**src/rtl/capsense_uart_reporter_if.sv**
```systemverilog
// Pin bundle between the CapSense button stage, the event reporter and the
// UART TX pin. The reporter sits on the slave side: it consumes the button
// vector and drives the TX line and the status flags.
interface capsense_uart_reporter_if #(
  parameter int N = 4
);
  logic [N-1:0] buttons_i;
  logic         tx_o;
  logic         busy_o;
  logic         fifo_full_o;

  modport master (
    output buttons_i,
    input  tx_o,
    input  busy_o,
    input  fifo_full_o
  );

  modport slave (
    input  buttons_i,
    output tx_o,
    output busy_o,
    output fifo_full_o
  );
endinterface

```
**src/rtl/capsense_uart_reporter.sv**
```systemverilog
// CapSense button event reporter.
// Registers the button vector, turns every level change into a pending flag,
// queues one {level, index} event per cycle (lowest index first) into a small
// FIFO, and sends each event as three ASCII bytes over an 8N1 UART:
// 'P'/'R', '0'+index, LF. Pending flags are held while the FIFO is full, so
// events are coalesced rather than lost.
module capsense_uart_reporter #(
  parameter int N          = 4,
  parameter int FREQUENCY  = 24,
  parameter int BAUD       = 115200,
  parameter int FIFO_DEPTH = 8
) (
  input  logic                       clk_i,
  input  logic                       rst_i,
  capsense_uart_reporter_if.slave    bus
);

  localparam int DIV = (FREQUENCY * 1000000) / BAUD;
  localparam int CW  = (DIV > 2) ? $clog2(DIV) : 1;
  localparam int PW  = (FIFO_DEPTH > 2) ? $clog2(FIFO_DEPTH) : 1;

  localparam logic [CW-1:0] DIV_LAST  = CW'(DIV - 1);
  localparam logic [CW-1:0] DIV_ONE   = CW'(1);
  localparam logic [CW-1:0] DIV_ZERO  = CW'(0);
  localparam logic [PW:0]   DEPTH_C   = (PW + 1)'(FIFO_DEPTH);
  localparam logic [PW:0]   CNT_ONE   = (PW + 1)'(1);
  localparam logic [PW:0]   CNT_ZERO  = (PW + 1)'(0);
  localparam logic [PW-1:0] PTR_ONE   = PW'(1);
  localparam logic [PW-1:0] PTR_ZERO  = PW'(0);

  typedef enum logic [1:0] {
    IDLE  = 2'd0,
    START = 2'd1,
    DATA  = 2'd2,
    STOP  = 2'd3
  } tx_state_t;

  // ASCII byte number sel (0..2) of the line describing one event
  function automatic logic [7:0] event_byte(input logic [1:0] sel,
                                            input logic       level,
                                            input logic [3:0] idx);
    logic [7:0] b;
    case (sel)
      2'd0:    b = level ? 8'h50 : 8'h52;
      2'd1:    b = 8'h30 + {4'h0, idx};
      default: b = 8'h0A;
    endcase
    return b;
  endfunction

  // ---------------------------------------------------------------------
  // State
  // ---------------------------------------------------------------------
  logic [N-1:0]    in_r;
  logic [N-1:0]    prev_r;
  logic [N-1:0]    pending_r;

  logic [4:0]      mem_r [FIFO_DEPTH];
  logic [PW-1:0]   wr_ptr_r;
  logic [PW-1:0]   rd_ptr_r;
  logic [PW:0]     count_r;
  logic            full_r;

  tx_state_t       state_r;
  logic [CW-1:0]   div_cnt_r;
  logic [2:0]      bit_cnt_r;
  logic [1:0]      byte_cnt_r;
  logic [7:0]      shift_r;
  logic            ev_level_r;
  logic [3:0]      ev_idx_r;
  logic            tx_r;
  logic            busy_r;

  // ---------------------------------------------------------------------
  // Combinational helpers
  // ---------------------------------------------------------------------
  logic [N-1:0]    chg_s;
  logic [N-1:0]    clr_mask_s;
  logic            found_s;
  logic [3:0]      sel_idx_s;
  logic            sel_level_s;
  logic            push_s;
  logic            pop_s;
  logic            empty_s;
  logic            last_tick_s;
  logic [4:0]      head_s;
  logic [PW:0]     count_nxt_s;

  assign chg_s       = in_r ^ prev_r;
  assign empty_s     = (count_r == CNT_ZERO);
  assign last_tick_s = (div_cnt_r == DIV_LAST);
  assign head_s      = mem_r[rd_ptr_r];
  assign push_s      = found_s & ~full_r;

  // Pick the lowest pending index and the level it carries right now
  always_comb begin
    found_s     = 1'b0;
    sel_idx_s   = 4'd0;
    sel_level_s = 1'b0;
    for (int i = N - 1; i >= 0; i--) begin
      found_s     = found_s | pending_r[i];
      sel_idx_s   = pending_r[i] ? 4'(i) : sel_idx_s;
      sel_level_s = pending_r[i] ? prev_r[i] : sel_level_s;
    end
  end

  // One-hot clear of the pending flag whose event is written this cycle
  always_comb begin
    clr_mask_s = '0;
    for (int i = 0; i < N; i++) begin
      clr_mask_s[i] = push_s & (sel_idx_s == 4'(i));
    end
  end

  // Head of the FIFO is taken when idle, or straight from the last stop bit
  always_comb begin
    if (empty_s) begin
      pop_s = 1'b0;
    end else if (state_r == IDLE) begin
      pop_s = 1'b1;
    end else if ((state_r == STOP) && last_tick_s && (byte_cnt_r == 2'd2)) begin
      pop_s = 1'b1;
    end else begin
      pop_s = 1'b0;
    end
  end

  // Occupancy after this cycle's push/pop
  always_comb begin
    case ({push_s, pop_s})
      2'b10:   count_nxt_s = count_r + CNT_ONE;
      2'b01:   count_nxt_s = count_r - CNT_ONE;
      default: count_nxt_s = count_r;
    endcase
  end

  // ---------------------------------------------------------------------
  // Input stage: sample buttons, detect changes, keep pending flags
  // ---------------------------------------------------------------------
  // A change sets the flag; a write clears it; a new change in the same cycle wins
  always_ff @(posedge clk_i) begin
    if (!rst_i) begin
      in_r      <= '0;
      prev_r    <= '0;
      pending_r <= '0;
    end else begin
      in_r      <= bus.buttons_i;
      prev_r    <= in_r;
      pending_r <= (pending_r & ~clr_mask_s) | chg_s;
    end
  end

  // ---------------------------------------------------------------------
  // Event FIFO
  // ---------------------------------------------------------------------
  // Storage array; contents are don't-care while the entry is not valid
  always_ff @(posedge clk_i) begin
    if (push_s) begin
      mem_r[wr_ptr_r] <= {sel_level_s, sel_idx_s};
    end else begin
      mem_r[wr_ptr_r] <= mem_r[wr_ptr_r];
    end
  end

  // Pointers, occupancy and the registered full flag
  always_ff @(posedge clk_i) begin
    if (!rst_i) begin
      wr_ptr_r <= PTR_ZERO;
      rd_ptr_r <= PTR_ZERO;
      count_r  <= CNT_ZERO;
      full_r   <= 1'b0;
    end else begin
      wr_ptr_r <= push_s ? (wr_ptr_r + PTR_ONE) : wr_ptr_r;
      rd_ptr_r <= pop_s  ? (rd_ptr_r + PTR_ONE) : rd_ptr_r;
      count_r  <= count_nxt_s;
      full_r   <= (count_nxt_s == DEPTH_C);
    end
  end

  // ---------------------------------------------------------------------
  // UART transmitter
  // ---------------------------------------------------------------------
  // Frame sequencer: start bit, 8 data bits LSB first, stop bit, 3 bytes per event
  always_ff @(posedge clk_i) begin
    if (!rst_i) begin
      state_r    <= IDLE;
      div_cnt_r  <= DIV_ZERO;
      bit_cnt_r  <= 3'd0;
      byte_cnt_r <= 2'd0;
      shift_r    <= 8'h00;
      ev_level_r <= 1'b0;
      ev_idx_r   <= 4'd0;
      tx_r       <= 1'b1;
    end else begin
      case (state_r)
        IDLE: begin
          div_cnt_r <= DIV_ZERO;
          if (pop_s) begin
            ev_level_r <= head_s[4];
            ev_idx_r   <= head_s[3:0];
            shift_r    <= event_byte(2'd0, head_s[4], head_s[3:0]);
            byte_cnt_r <= 2'd0;
            tx_r       <= 1'b0;
            state_r    <= START;
          end else begin
            tx_r <= 1'b1;
          end
        end

        START: begin
          if (last_tick_s) begin
            div_cnt_r <= DIV_ZERO;
            bit_cnt_r <= 3'd0;
            tx_r      <= shift_r[0];
            shift_r   <= {1'b0, shift_r[7:1]};
            state_r   <= DATA;
          end else begin
            div_cnt_r <= div_cnt_r + DIV_ONE;
          end
        end

        DATA: begin
          if (last_tick_s) begin
            div_cnt_r <= DIV_ZERO;
            if (bit_cnt_r == 3'd7) begin
              tx_r    <= 1'b1;
              state_r <= STOP;
            end else begin
              bit_cnt_r <= bit_cnt_r + 3'd1;
              tx_r      <= shift_r[0];
              shift_r   <= {1'b0, shift_r[7:1]};
            end
          end else begin
            div_cnt_r <= div_cnt_r + DIV_ONE;
          end
        end

        STOP: begin
          if (last_tick_s) begin
            div_cnt_r <= DIV_ZERO;
            if (byte_cnt_r != 2'd2) begin
              // next byte of the same event, no gap
              byte_cnt_r <= byte_cnt_r + 2'd1;
              shift_r    <= event_byte(byte_cnt_r + 2'd1, ev_level_r, ev_idx_r);
              tx_r       <= 1'b0;
              state_r    <= START;
            end else if (pop_s) begin
              // next queued event starts right after this stop bit
              ev_level_r <= head_s[4];
              ev_idx_r   <= head_s[3:0];
              shift_r    <= event_byte(2'd0, head_s[4], head_s[3:0]);
              byte_cnt_r <= 2'd0;
              tx_r       <= 1'b0;
              state_r    <= START;
            end else begin
              tx_r    <= 1'b1;
              state_r <= IDLE;
            end
          end else begin
            div_cnt_r <= div_cnt_r + DIV_ONE;
          end
        end

        default: begin
          div_cnt_r <= DIV_ZERO;
          tx_r      <= 1'b1;
          state_r   <= IDLE;
        end
      endcase
    end
  end

  // Busy flag: transmitting or events still queued (one cycle behind)
  always_ff @(posedge clk_i) begin
    if (!rst_i) begin
      busy_r <= 1'b0;
    end else begin
      busy_r <= (state_r != IDLE) | ~empty_s;
    end
  end

  assign bus.tx_o        = tx_r;
  assign bus.busy_o      = busy_r;
  assign bus.fifo_full_o = full_r;

endmodule
```
**src/flat_wrapper.sv**
```systemverilog
// flat-port wrapper written by rule: the top's interface ports become plain ports
module capsense_uart_reporter_flat 
#(
  parameter int N          = 4,
  parameter int FREQUENCY  = 24,
  parameter int BAUD       = 115200,
  parameter int FIFO_DEPTH = 8
)
  (clk_i, rst_i, bus_buttons_i, bus_tx_o, bus_busy_o, bus_fifo_full_o);
  capsense_uart_reporter_if #(.N(N)) bus_i ();
  input  logic clk_i;
  input  logic rst_i;
  input wire logic [$bits(bus_i.buttons_i)-1:0] bus_buttons_i;
  output wire logic [$bits(bus_i.tx_o)-1:0] bus_tx_o;
  output wire logic [$bits(bus_i.busy_o)-1:0] bus_busy_o;
  output wire logic [$bits(bus_i.fifo_full_o)-1:0] bus_fifo_full_o;
  assign bus_i.buttons_i = bus_buttons_i;
  assign bus_tx_o = bus_i.tx_o;
  assign bus_busy_o = bus_i.busy_o;
  assign bus_fifo_full_o = bus_i.fifo_full_o;
  capsense_uart_reporter #(.N(N), .FREQUENCY(FREQUENCY), .BAUD(BAUD), .FIFO_DEPTH(FIFO_DEPTH)) u_core (.clk_i(clk_i), .rst_i(rst_i), .bus(bus_i));
endmodule
```
**config.mk**
```make
export PLATFORM = ihp-sg13g2
export DESIGN_NAME = capsense_uart_reporter_flat
export DESIGN_NICKNAME = d
export VERILOG_FILES = /design/src/rtl/capsense_uart_reporter_if.sv /design/src/rtl/capsense_uart_reporter.sv /design/src/flat_wrapper.sv
export SDC_FILE = /design/constraint.sdc
export NUM_CORES = 1
export LEC_CHECK = 0
export ABC_AREA = 1
export BUFFER_PORTS_ARGS = -buffer_cell sg13g2_buf_4
export CORE_UTILIZATION = 60
export DETAILED_ROUTE_END_ITERATION = 16
export MAX_ROUTING_LAYER = Metal4
export PLACE_DENSITY = 0.85
export SLEW_MARGIN = 20
export SYNTH_ARGS = -nofsm -noshare
export SYNTH_HDL_FRONTEND = slang
export SYNTH_SLANG_ARGS = --single-unit
```
**constraint.sdc**
```tcl
create_clock -name clk_i -period 3.8 [get_ports clk_i]
set_input_delay 0.38 -clock clk_i [delete_from_list [all_inputs] [get_ports clk_i]]
set_output_delay 0.38 -clock clk_i [all_outputs]
set_load 0.1 [all_outputs]
```
==> results.md, run 1 <==
* Status: finished, violations left
* Failing checks: max-fanout violations
* Setup crit end kind: register
* Clock tree from TritonCTS: done
* GRT Resource Usage Total at 10.59%
* Share of cells above drive strength 1 at 6.355%
* Worst reg2reg path depth at 11
* PwrDens at 320.9 nW/um^2
* Largest net degree at the start of global routing at 17
* Post-CTS setup buffers at 0
* Final WS setup at 2.226 ns
* First-pass GRT wire length at around 17 mm
* RSZ-0062 raised after global routing: no
* Max-fanout violation count at 1
* R2R Path Start: u_core.state_r[0]
* Clock Latency Late Sink at 0.33 ns
* Worst Path Arrival at roughly 1.8 ns
* Drc violations at 0
* Logic pwr share at 20.7%
* Io pins at 9
* Final setup viols at 0
* Fin crit share at 41.41%
* Post-synthesis cell area at roughly 6700 sq um
* Seq/Total Area, Yosys at 57.18%
* Initial antenna violation count at 0
* Via count at 3,034
* Layout Cells excl Fill at 535
* Well Taps at 0
* Synth Register Bits at 78
* Hold Fails Final Rpt at 0
* Area Overhead vs Synth at 16.45%
* CP Class: register to register
* Total negative slack at 0 ns
* Hold crit path type: input port to register
* Post-route ant nets at 0
* Lkg Pwr at 0.2192 uW
* N_diodes at 0
* Syn Inst Count at approximately 430
* Clock Skew at 0.006623 ns
* Filler cells at 510
* Vias in the first global route at 2,926
* Final net count at 541
* # rows at 27
* Setup slack, reg-to-reg at between 2 and 2.5 ns
* FF-to-FF End: u_core.bus.fifo_full_o
* HPWL after DPL at 7.808 mm
* Synth warn at 1
* Post-Place Cells at 516
* Clk slew on worst S/H paths at 0.03 ns
* Crit path launch: u_core.state_r[0]
* Initial Utilization at 62.29%
* Die width at approximately 140 um
* Die Area at 19,750 sq um
* Clk pwr share at 20.9%
* Routed len/inst at 18.94 um
* Min Tclk post-route at between 1.5 and 2 ns
* Least-Margin Pin Slew at 0.6171 ns
* Post-Route WL at 10.13 mm
* Crit Path Max Fanout at 7
* Fmax at 635.5 MHz
* Max Cap Violations at 0
* Grt total ovfl at 0
* Max Buffers Root-to-Sink at 2
* Sinks on Clock Net at 78
* Vias per cell at roughly 5.7
* Pre-CTS setup slack at 2.261 ns
* Sequential fraction of design power at 58.4%
* 1st-iter DRT viols at 193
* Startpoint Class: register
* PortBufs at 8
* H-tree levels at 4
* Pint at 1869 uW
* Critical path data required time at 3.99 ns
* Peak supply drop at 2.750 mV
* Count of final max-slew check failures at 0
* Syn Area/Cell at 15.61 sq um
* Switching Share at 25.14%
* Count of cell types in the netlist at 26
* Switching pwr at 627.8 uW
* Routability Congestion at around 0.55
* Core area at 10,730 sq um
* Crit path to: u_core.bus.fifo_full_o
* Slew Limit Headroom at 75.39%
* Die Y at 140.5 um
* Hold-fix buffers, CTS at 0
* TritonCTS buffer count at 17
* Resize count post-CTS at 0
* Clk root buf: buf_4
* Drt pass-1 iters at 4
state kept, by name, indices dropped and copies added, names as in the netlist, named ones only:
| name | count |
|---|---|
| u_core.div_cnt_r | 8 |
| u_core.in_r | 4 |
| u_core.rd_ptr_r | 3 |
| u_core.bus.fifo_full_o | 1 |
| u_core.byte_cnt_r | 2 |
| u_core.state_r | 2 |
| u_core.bus.busy_o | 1 |
| u_core.shift_r | 8 |
| u_core.prev_r | 4 |
| u_core.mem_r | 24 |
| u_core.count_r | 4 |
| u_core.bit_cnt_r | 3 |
| u_core.wr_ptr_r | 3 |
| u_core.ev_level_r | 1 |
| u_core.ev_idx_r | 2 |
| u_core.bus.tx_o | 1 |
| u_core.pending_r | 4 |
worst min path at each step:
stage | startpoint | end | slack [ns] | depth (start not counted)
6_report | bus_buttons_i[3] | u_core.in_r[3] | 0.19 | 3
5_1_grt | bus_buttons_i[3] | u_core.in_r[3] | 0.16 | 3
3_3_place_gp | u_core.in_r[3] | u_core.prev_r[3] | 0.27 | 2
2_1_floorplan | u_core.rd_ptr_r[2] | register | 0.26 | 1
4_1_cts | bus_buttons_i[3] | u_core.in_r[3] | 0.18 | 3
3_5_place_dp | u_core.in_r[2] | u_core.prev_r[2] | 0.27 | 2
kinds of logic after synthesis:
group / synth area share, %
AO/OA/AOI/OAI: 14.33
XOR/XNOR: 1.303
buffers and inverters: 6.109
flip-flops: 57.18
other: 0.1086
multiplexers: 1.086
AND/OR/NAND/NOR: 19.88
cell usage after synthesis:
library cell	n	area, sq um
dfrbpq_1	78	3821
inv_1	65	353.8
nand2_1	57	413.7
nor2_1	56	406.4
a21oi_1	48	435.5
o21ai_1	45	408.2
nor3_1	19	172.4
nand3_1	10	90.72
buf_1	6	43.55
xnor2_1	6	87.09
nand2_2	5	54.43
a221oi_1	4	58.06
a22oi_1	4	43.39
mux2_1	4	72.58
nor2b_1	4	36.29
nor4_1	4	43.55
nand2b_1	3	27.22
nand4_1	2	21.77
a21o_1	1	12.70
and2_1	1	9.072
and3_1	1	12.70
inv_4	1	10.89
nor2_2	1	10.89
nor2b_2	1	12.70
nor3_2	1	16.33
tiehi	1	7.258
stage by stage:
step / hold slack [ns] / area, sq um / util (%) / total power [uW]
final: 0.1928 / 7782 / 72.54 / 2497
after global routing: 0.1642 / 7782 / 72.54 / 2622
after CTS: 0.1807 / 7782 / 72.54 / 2506
after detailed placement: 0.2706 / 7379 / 68.78 / 1975
after global placement: 0.2654 / 7379 / 68.78 / 1952
after floorplan: 0.2570 / 7241 / - / 1834
cell usage in the layout, fill, tap and decap left out, types with 5 or more instances in the layout:
cell	instances
inv_1	67
nand2_1	57
tiehi	78
nand3_1	10
buf_1	9
nor2_1	56
a21oi_1	48
xnor2_1	6
buf_4	9
o21ai_1	45
buf_8	16
dfrbpq_1	78
nor3_1	19
nand2_2	5
worst max-delay path, cell delays in order (launching register included):
cell	delay, ns
dfrbpq_1	0.25
nand2_1	0.18
nor2_1	0.09
nor2_1	0.07
nor2b_2	0.12
nand2_2	0.18
inv_4	0.04
nand3_1	0.11
nand2_1	0.08
xnor2_1	0.11
nand3_1	0.10
nor2b_1	0.10
cell type report:
class | count | area (sq um) | area share (%)
Clock buffer | 17 | 391.9 | 5.036
Multi-Input combinational cell | 277 | 2446 | 31.43
Inverter | 66 | 364.7 | 4.686
Sequential cell | 78 | 3821 | 49.10
Clock inverter | 2 | 10.89 | 0.1399
Timing Repair Buffer | 17 | 181.4 | 2.332
Tie cell | 78 | 566.1 | 7.274
power groups by stage:
stage	combinational [uW]	clock [uW]	sequential, uW
2_1_floorplan	356	0	1480
3_3_place_gp	490	0	1460
3_5_place_dp	506	0	1470
4_1_cts	514	534	1460
5_1_grt	580	567	1480
6_report	518	522	1460
layer usage:
metal | wire, um | GRT usage [%]
Metal4 | 590 | 0.04718
Metal2 | 5837 | 21.61
Metal3 | 3705 | 10.22
Metal5 | 0 | -
(Power assumes the default switching activity.)
==> run 2: changes to the inputs <==
- clock period: 3.8 -> 1.6 ns (I/O delays scaled with it)
==> results.md, run 2 (synthesis gave the netlist of run 1 again) <==
* Vias per cell at 5.577
* # rows at 27
* Hold path cells at 2
* Hold WS at 0.2790 ns
* Post-Route WL at about 10 mm
* Drc violations at 0
* Share of cells above drive strength 1 at 6.434%
* Layout Cells excl Fill at 544
* Routability Congestion at 0.5333
* Final setup viols at 0
* HPWL after DPL at between 7 and 8 mm
* GR Metal4 Demand/Resource at 0.7077%
* Hold Path End: u_core.prev_r[2]
* First-pass GRT wire length at around 18 mm
* Crit Path Max Fanout at 8
* H-tree levels at 4
* PwrDens at 754.2 nW/um^2
* Most frequent cells in the layout: 78 x dfrbpq_1, 78 x tiehi, 67 x inv_1
* Slowest CP cell: dfrbpq_1
* Initial antenna violation count at 0
* TritonCTS buffer count at 17
* 1st-iter DRT viols at 181
* N_diodes at 0
* Sinks on Clock Net at 78
* Fin crit share at 90.40%
* Clock tree from TritonCTS: done
* Max Cap Violations at 0
* Largest net degree at the start of global routing at 17
* Grt total ovfl at 0
* Critical path data required time at 1.82 ns
* Worst reg2reg path depth at 11
* Fmax at 691.3 MHz
* Least-Margin Pin Slew at 0.5975 ns
* Total negative slack at 0 ns
* Startpoint Class: register
* Overall power at 5954 uW
* Metal2 global-route usage at 20.76%
* Vias in the first global route at 2,994
* PortBufs at 8
* Clk slew on worst S/H paths at 0.03 ns
* Routed len/inst at 19.14 um
* Setup slack, reg-to-reg at roughly 0.15 ns
* CP peak stage delay at 0.20 ns
* CP Class: register to register
* Post-route ant nets at 0
* Metal3 GRT Util at roughly 11%
* Final net count at 550
* Slew Limit Headroom at 76.17%
* Core area at 10,730 sq um
* Biggest regs: u_core.mem_r (24), u_core.div_cnt_r (8), u_core.shift_r (8)
* Count of final max-slew check failures at 0
* Well Taps at 0
* Drt pass-1 iters at 4
* RSZ-0062 raised after global routing: no
* FF-to-FF End: u_core.shift_r[2]
* Peak supply drop at 7.967 mV
* Die Area at 19,750 sq um
* Worst Path Arrival at 1.66 ns
* Max Buffers Root-to-Sink at 2
* Area Overhead vs Synth at 18.14%
* Clock Skew at around 0.0044 ns
* Initial Utilization at 62.29%
* Resize count post-CTS at 0
* Die Y at 140.5 um
* Failing checks: max-fanout violations
* R2R Path Start: u_core.div_cnt_r[0]
* Hold crit path type: register to register
* Layout Utilization at 73.58%
* Largest reg by FF count: u_core.mem_r
* Post-Place Cells at 518
* Max FFs per register at 24
* Max-fanout violation count at 1
* Via count at 3,034
* Buf/Inv on CP at 2
* Min Tclk post-route at 1.446 ns
* Status: finished, violations left
* Largest delay contributor family on the critical path: simple AND/OR/NAND/NOR gates
* Io pins at 9
* GRT Resource Usage Total at ~11%
* Die width at 140.5 um
* Setup crit end kind: register
* Filler cells at roughly 490
* Clk root buf: buf_4
* Most Crowded Layer GR: Metal2
* HP Start: u_core.in_r[2]
* Lkg Pwr at 0.2146 uW
* Crit-path cells: nand2_2 -> nor3_2 -> nand2_2 -> nand2_2 -> nand2_1 -> inv_1 -> nand2_1 -> nand2_1 -> inv_1 -> a22oi_1 -> nor2_1
* Hold Fails Final Rpt at 0
* Clock Latency Late Sink at 0.33 ns
## run 2: routing by layer
metal | routed length [um] | share of wire (%)
Metal2 | 5942 | 57
Metal3 | 3857 | 37
Metal4 | 613 | 5.9
Metal5 | 0 | 0
## run 2: cell type report
class | instances | area, sq um | share of cell area, %
clock buffer | 17 | 391.9 | 4.964
clock inverter | 2 | 10.89 | 0.1379
inverter | 66 | 364.7 | 4.620
multi-input combinational | 277 | 2446 | 30.98
sequential | 78 | 3821 | 48.40
tie | 78 | 566.1 | 7.171
timing repair buffer | 26 | 293.9 | 3.723
## run 2: what timing repair did
action / in CTS / in global routing
endpoints found under the setup margin: 0 / 2
hold buffers: 5 / 0
setup buffers: 0 / 2
hold endpoints to repair: 7 / 0
## run 2: worst max path at each step
stage	end	start	cells past startpoint
floorplan	u_core.mem_r[7][4]	u_core.bus.fifo_full_o	8
global placement	u_core.shift_r[1]	u_core.state_r[0]	11
detailed placement	u_core.shift_r[1]	u_core.state_r[0]	11
CTS	u_core.shift_r[1]	u_core.div_cnt_r[0]	11
global route	u_core.bus.fifo_full_o	u_core.div_cnt_r[0]	11
finish	u_core.shift_r[2]	u_core.div_cnt_r[0]	11
## run 2: metrics by stage
step                      instance area (sq um)  worst slack, ns
after detailed placement                   7395           0.1513
after CTS                                  7880           0.1315
after global routing                       7894          0.01225
after global placement                     7395           0.1766
final                                      7894           0.1536
after floorplan                            7241           0.1919
## run 2: where the power goes
group          internal [uW]  switching (uW)  total, uW
Sequential              3270             187       3460
Clock                    756             483       1240
Combinational            424             828       1250
## run 2: worst min-delay path: cells and delay by family (launching register included)
family / cells / cell delay (ns)
buffers and inverters: 1 / 0.02
AND/OR/NAND/NOR: 1 / 0.04
flip-flops: 1 / 0.18
